==> src/rtl/lcd_pkg.sv <==
// rtl/lcd_pkg.sv - shared constants, timing defaults and reader state type for the character-LCD blocks
package lcd_pkg;

    localparam logic RS_CMD  = 1'b0;
    localparam logic RS_DATA = 1'b1;

    // 50 MHz defaults: tAS, PW_EH, nibble cycle >= 1 us, tAH
    localparam int SETUP_CYC  = 2;
    localparam int E_HIGH_CYC = 12;
    localparam int E_LOW_CYC  = 38;
    localparam int HOLD_CYC   = 1;

    localparam int BF_BIT = 7;
    localparam int AC_MSB = 6;

    typedef enum logic [2:0] {
        ST_IDLE,
        ST_SETUP,
        ST_E_HI1,
        ST_E_LO1,
        ST_E_HI2,
        ST_HOLD,
        ST_DONE
    } rd_state_t;

    function automatic int max4(input int a, input int b, input int c, input int d);
        int m;
        m = a;
        if (b > m) m = b;
        if (c > m) m = c;
        if (d > m) m = d;
        return m;
    endfunction

endpackage

==> src/rtl/lcd_phase_timer.sv <==
// rtl/lcd_phase_timer.sv - loadable down-counter with zero flag, shared by the LCD sequencers
module lcd_phase_timer #(
    parameter int WIDTH = 6
) (
    input  logic             clk,
    input  logic             rst,
    input  logic             load,
    input  logic [WIDTH-1:0] load_val,
    output logic             zero
);

    logic [WIDTH-1:0] count;

    always_ff @(posedge clk) begin
        if (rst) begin
            count <= '0;
        end else if (load) begin
            count <= load_val;
        end else if (count != '0) begin
            count <= count - WIDTH'(1);
        end
    end

    assign zero = (count == '0);

endmodule

==> src/rtl/lcd_nibble_reader.sv <==
// rtl/lcd_nibble_reader.sv - HD44780 4-bit read cycle: status or data byte fetched as two nibbles
module lcd_nibble_reader
    import lcd_pkg::*;
#(
    parameter int SETUP_CYC  = lcd_pkg::SETUP_CYC,
    parameter int E_HIGH_CYC = lcd_pkg::E_HIGH_CYC,
    parameter int E_LOW_CYC  = lcd_pkg::E_LOW_CYC,
    parameter int HOLD_CYC   = lcd_pkg::HOLD_CYC
) (
    input  logic       clk,
    input  logic       rst,
    input  logic       req_valid,
    input  logic       req_rs,
    output logic       req_ready,
    input  logic [3:0] lcd_db_in,
    output logic       lcd_e,
    output logic       lcd_rs,
    output logic       lcd_rw,
    output logic       lcd_db_oe,
    output logic       bus_busy,
    output logic [7:0] rd_data,
    output logic       rd_valid,
    output logic       st_bf,
    output logic [6:0] st_ac
);

    localparam int CNT_W = $clog2(max4(SETUP_CYC, E_HIGH_CYC, E_LOW_CYC, HOLD_CYC) + 1);

    rd_state_t        state;
    logic             rs_q;
    logic             tmr_load;
    logic [CNT_W-1:0] tmr_val;
    logic             tmr_zero;

    lcd_phase_timer #(.WIDTH(CNT_W)) u_timer (
        .clk      (clk),
        .rst      (rst),
        .load     (tmr_load),
        .load_val (tmr_val),
        .zero     (tmr_zero)
    );

    // Timer is reloaded with the duration of the state being entered
    always_comb begin
        tmr_load = 1'b0;
        tmr_val  = '0;
        case (state)
            ST_IDLE: begin
                tmr_load = req_valid;
                tmr_val  = CNT_W'(SETUP_CYC - 1);
            end
            ST_SETUP: begin
                tmr_load = tmr_zero;
                tmr_val  = CNT_W'(E_HIGH_CYC - 1);
            end
            ST_E_HI1: begin
                tmr_load = tmr_zero;
                tmr_val  = CNT_W'(E_LOW_CYC - 1);
            end
            ST_E_LO1: begin
                tmr_load = tmr_zero;
                tmr_val  = CNT_W'(E_HIGH_CYC - 1);
            end
            ST_E_HI2: begin
                tmr_load = tmr_zero;
                tmr_val  = CNT_W'(HOLD_CYC - 1);
            end
            default: begin
                tmr_load = 1'b0;
                tmr_val  = '0;
            end
        endcase
    end

    always_ff @(posedge clk) begin
        if (rst) begin
            state     <= ST_IDLE;
            rs_q      <= RS_CMD;
            req_ready <= 1'b1;
            bus_busy  <= 1'b0;
            lcd_e     <= 1'b0;
            lcd_rs    <= 1'b0;
            lcd_rw    <= 1'b0;
            rd_data   <= 8'h00;
            rd_valid  <= 1'b0;
            st_bf     <= 1'b1;
            st_ac     <= 7'h00;
        end else begin
            rd_valid <= 1'b0;
            case (state)
                ST_IDLE: begin
                    if (req_valid) begin
                        rs_q      <= req_rs;
                        lcd_rs    <= req_rs;
                        lcd_rw    <= 1'b1;
                        req_ready <= 1'b0;
                        bus_busy  <= 1'b1;
                        state     <= ST_SETUP;
                    end
                end
                ST_SETUP: begin
                    if (tmr_zero) begin
                        lcd_e <= 1'b1;
                        state <= ST_E_HI1;
                    end
                end
                ST_E_HI1: begin
                    if (tmr_zero) begin
                        rd_data[7:4] <= lcd_db_in;
                        lcd_e        <= 1'b0;
                        state        <= ST_E_LO1;
                    end
                end
                ST_E_LO1: begin
                    if (tmr_zero) begin
                        lcd_e <= 1'b1;
                        state <= ST_E_HI2;
                    end
                end
                ST_E_HI2: begin
                    if (tmr_zero) begin
                        rd_data[3:0] <= lcd_db_in;
                        lcd_e        <= 1'b0;
                        state        <= ST_HOLD;
                    end
                end
                ST_HOLD: begin
                    if (tmr_zero) begin
                        lcd_rs   <= 1'b0;
                        lcd_rw   <= 1'b0;
                        rd_valid <= 1'b1;
                        // rd_data is complete here, so status fields never see a partial byte
                        if (rs_q == RS_CMD) begin
                            st_bf <= rd_data[BF_BIT];
                            st_ac <= rd_data[AC_MSB:0];
                        end
                        state <= ST_DONE;
                    end
                end
                ST_DONE: begin
                    req_ready <= 1'b1;
                    bus_busy  <= 1'b0;
                    state     <= ST_IDLE;
                end
                default: begin
                    state <= ST_IDLE;
                end
            endcase
        end
    end

    assign lcd_db_oe = 1'b0;

endmodule

==> config.mk <==
export PLATFORM = asap7
export DESIGN_NAME = lcd_nibble_reader
export DESIGN_NICKNAME = d
export VERILOG_FILES = /design/src/rtl/lcd_pkg.sv /design/src/rtl/lcd_phase_timer.sv /design/src/rtl/lcd_nibble_reader.sv
export SDC_FILE = /design/constraint.sdc
export NUM_CORES = 1
export LEC_CHECK = 0
export BUFFER_PORTS_ARGS = -buffer_cell BUFx3_ASAP7_75t_R
export CAP_MARGIN = 15
export CELL_PAD_IN_SITES_DETAIL_PLACEMENT = 1
export CELL_PAD_IN_SITES_GLOBAL_PLACEMENT = 2
export CORE_MARGIN = 1
export CORE_UTILIZATION = 36
export CORNER = TC
export DETAILED_ROUTE_END_ITERATION = 8
export HOLD_SLACK_MARGIN = 2.0
export PLACE_DENSITY = 0.86
export SLEW_MARGIN = 30
export SYNTH_ARGS = -nofsm -noshare
export SYNTH_HDL_FRONTEND = slang
export SYNTH_HIERARCHICAL = 1
export SYNTH_MINIMUM_KEEP_SIZE = 0
export SYNTH_SLANG_ARGS = --single-unit
==> constraint.sdc <==
# times in ps, capacitances in fF
create_clock -name clk -period 410 [get_ports clk]
set_input_delay 82 -clock clk [delete_from_list [all_inputs] [get_ports clk]]
set_output_delay 82 -clock clk [all_outputs]
set_load 0.5 [all_outputs]
==> flow_metrics.py <==
metrics = {
    "run_status": {
        "status": "complete, no violations",
    },
    "cts": {
        "clkSinkCount": 32,
        "htreeDepth": 2,
        "cts_tree": "done",
        "cts_buffer_depth": 2,
        "cts_buffers": 5,
        "clock_latency_ps": 52,
        "root_buffer": "BUFx2",
        "cts-resized-gates": 0,
        "postCtsSetupBuffers": 0,
        "clk_pin_slew_ps": 33,
        "cts_hold_buf": 0,
    },
    "route": {
        "drtIter0Drc": 75,
        "drt_first_pass_iters": 3,
        "drc": 0,
        "wl_m2_um": 181,
        "wl_m3_um": 176,
        "via_count": 1533,
        "ant_nets": 0,
        "wl_m4_um": 25,
        "wl_um": 397,
        "vias_per_cell": 5.76,
        "wire_per_inst_um": 1.49,
    },
    "critical_path": {
        "critPathMaxFanout": 11,
        "critPathLaunchType": "register",
        "required_ps": 461,
        "critPathCaptureType": "register",
        "worstReg2RegEnd": "u_timer/count[3]$_SDFFE_PP0P_",
        "cp_top_family": "simple AND/OR/NAND/NOR gates",
        "path_cells": "AND4x1 > AND2x2 > NAND2x1 > NAND2x1 > OA21x2 > OR2x2 > AOI21x1 > AO32x1",
        "rrSetupSlack_ps": 97,
        "cp.arrival_ps": 364,
        "reg2reg_depth": 8,
        "crit_start": "u_timer/count[0]$_SDFFE_PP0P_",
        "path_buf_inv": 0,
        "crit_type": "register to register",
        "timing.rr.start": "u_timer/count[0]$_SDFFE_PP0P_",
        "slowest_delay_ps": 75,
        "cp_slowest_cell": "DFFHQNx1",
        "crit_top_cell": "NAND2x1",
    },
    "sta": {
        "max_slew_margin": 0.627,
        "slew_viol_final": 0,
        "worst_pin_slew_ps": 119,
        "fin_skew_ps": 4.72,
        "timing.hold.ws_ps": 47.4,
        "period_minus_slack_ps": 313,
        "fin_crit_sh": 0.764,
        "hold_violations": 0,
        "setup_viol_count_final": 0,
        "fmax_mhz": 3190,
        "rsz0062_at_grt": "no",
        "tns_ps": 0,
    },
    "synth": {
        "synth.largest_area_cell": "DFFHQNx1",
        "ys_seq_area_frac": 0.405,
        "synth.most_common_cell": "DFFHQNx1",
        "synth_top_cell_area_share": 0.405,
        "synth_cells": 182,
        "synth_common_cells": "DFFHQNx1 (32), INVx1 (30), NAND2x1 (23)",
        "synth_warnings": 33,
        "yosys_register_bits": 32,
        "synth.avg_cell_area_um2": 0.127,
        "yosysUniqueCellTypes": 30,
        "synthTopCellsByArea": "DFFHQNx1 (40%), NAND2x1 (8.7%), OA211x2 (8.6%), INVx1 (5.7%), OA21x2 (4.9%)",
        "synth-main-ff-cell": "DFFHQNx1",
        "netlist_area_um2": 23.1,
        "async_flop_share": 0,
    },
    "cells_and_area": {
        "antenna_cells": 0,
        "drive_gt1_frac": 0.413,
        "fillers": 426,
        "fin_nets": 215,
        "syn_to_final_growth_pct": 16.6,
    },
    "die": {
        "die_h_um": 10.0,
        "row_count": 29,
        "die_area_um2": 100,
        "io_pins": 31,
        "die_w_um": 10.0,
        "fp.coreArea_um2": 62.2,
        "start_util": 0.371,
    },
    "run": {
        "drv_cap": 0,
    },
    "global_route": {
        "grt_pass1_vias": 1519,
        "grt_use_total": 0.0523,
        "grt_pass1_wl_um": 671,
        "grt_start_max_net_pins": 23,
        "grt_overflow": 0,
    },
    "placed_design": {
        "io_buffers": 29,
        "gp_congestion": 0.503,
        "hpwl_um": 296,
    },
    "hold_path": {
        "hp-start": "rst",
        "min_path_cells": 2,
        "holdPathEnd": "lcd_rs$_SDFFE_PP0P_",
        "hp-class": "input pin to register",
    },
    "pwr": {
        "p_leak_nw": 25.0,
        "peakVddDrop_uv": 2560,
        "p_per_area_nw_per_um2": 12600,
        "p_total_mw": 0.338,
    },
}
[worst register-to-register path, stage delays in order (launching register included)]
cell	delay, ps
DFFHQNx1	75
AND4x1	41
AND2x2	42
NAND2x1	23
NAND2x1	18
OA21x2	41
OR2x2	34
AOI21x1	9
AO32x1	31
[through the flow]
| stage | util | cells | area [um^2] | setup WS, ps |
|---|---|---|---|---|
| finish | 0.433 | 266 | 26.9 | 96.8 |
| global route | 0.433 | 266 | 26.9 | 86.3 |
| global placement | 0.422 | 258 | 26.2 | 106 |
| detailed placement | 0.422 | 258 | 26.2 | 99.1 |
| floorplan | - | 183 | 23.1 | 101 |
| CTS | 0.433 | 266 | 26.9 | 97.5 |
[worst max-delay path by stage]
| stage | to | cells after the start |
|---|---|---|
| global placement | u_timer/count[3]$_SDFFE_PP0P_ | 8 |
| finish | u_timer/count[3]$_SDFFE_PP0P_ | 8 |
| CTS | u_timer/count[3]$_SDFFE_PP0P_ | 8 |
| global route | u_timer/count[3]$_SDFFE_PP0P_ | 8 |
| floorplan | u_timer/count[4]$_SDFFE_PP0P_ | 10 |
| detailed placement | u_timer/count[3]$_SDFFE_PP0P_ | 8 |
[power breakdown]
group          internal (mW)  total (mW)  switching [mW]
sequential             0.120       0.141          0.0206
combinational         0.0712       0.142          0.0712
clock                 0.0223      0.0545          0.0322
total                  0.214       0.338           0.124
[state kept, by name (all words and copies together), names as in the netlist]
name,count
state,3
u_timer/count,6
rd_valid,1
rd_data,8
lcd_rs,1
lcd_rw,1
st_bf,1
st_ac,7
req_ready,1
rs_q,1
lcd_e,1
bus_busy,1
[routing by layer]
metal	vias up	GRT usage	share of wire
M7	-	0	0
M6	0	0	0
M5	0	0.0193	0.033
M4	15	0.0230	0.063
M3	55	0.0949	0.44
M2	818	0.118	0.46
M1	645	-	-
[cell usage in the layout, fill, tap and decap left out, types with 2 or more instances in the layout]
cell type  synthesis  layout
AOI211x1           2       2
OA211x2           17      17
OA21x2            11      11
AND4x1             2       2
BUFx2              8       5
AO21x1             8       8
TIELOx1            1       2
AND3x1             5       5
INVx3              1       2
AND2x2             8       8
AND4x2             2       2
NOR2x1             3       3
AOI21x1            4       4
XOR2x2             3       3
OR3x1              7       7
DFFHQNx1          32      32
BUFx3              2      30
BUFx4f             0       2
NAND2x1           23      23
INVx1             30      30
[cell type report]
class	instances	area (um^2)	area share
Tie cell	2	0.0875	0.00325
Timing Repair Buffer	30	2.62	0.0976
Tap cell	58	1.69	0.0629
Clock inverter	1	0.0729	0.00271
Sequential cell	32	9.33	0.347
Clock buffer	7	0.598	0.0222
Multi-Input combinational cell	104	11.0	0.409
Inverter	32	1.47	0.0548
[cells by family after synthesis]
logic type                count (synthesis)  share of synthesized area
and+or+nand+nor                          55                      0.228
AOI/OAI and AO/OA                        46                      0.228
buffers and inverters                    45                      0.116
DFF                                      32                      0.405
xor gates and xnor gates                  3                     0.0209
other                                     1                    0.00190
No activity file was read; power rests on OpenSTA's default activity.
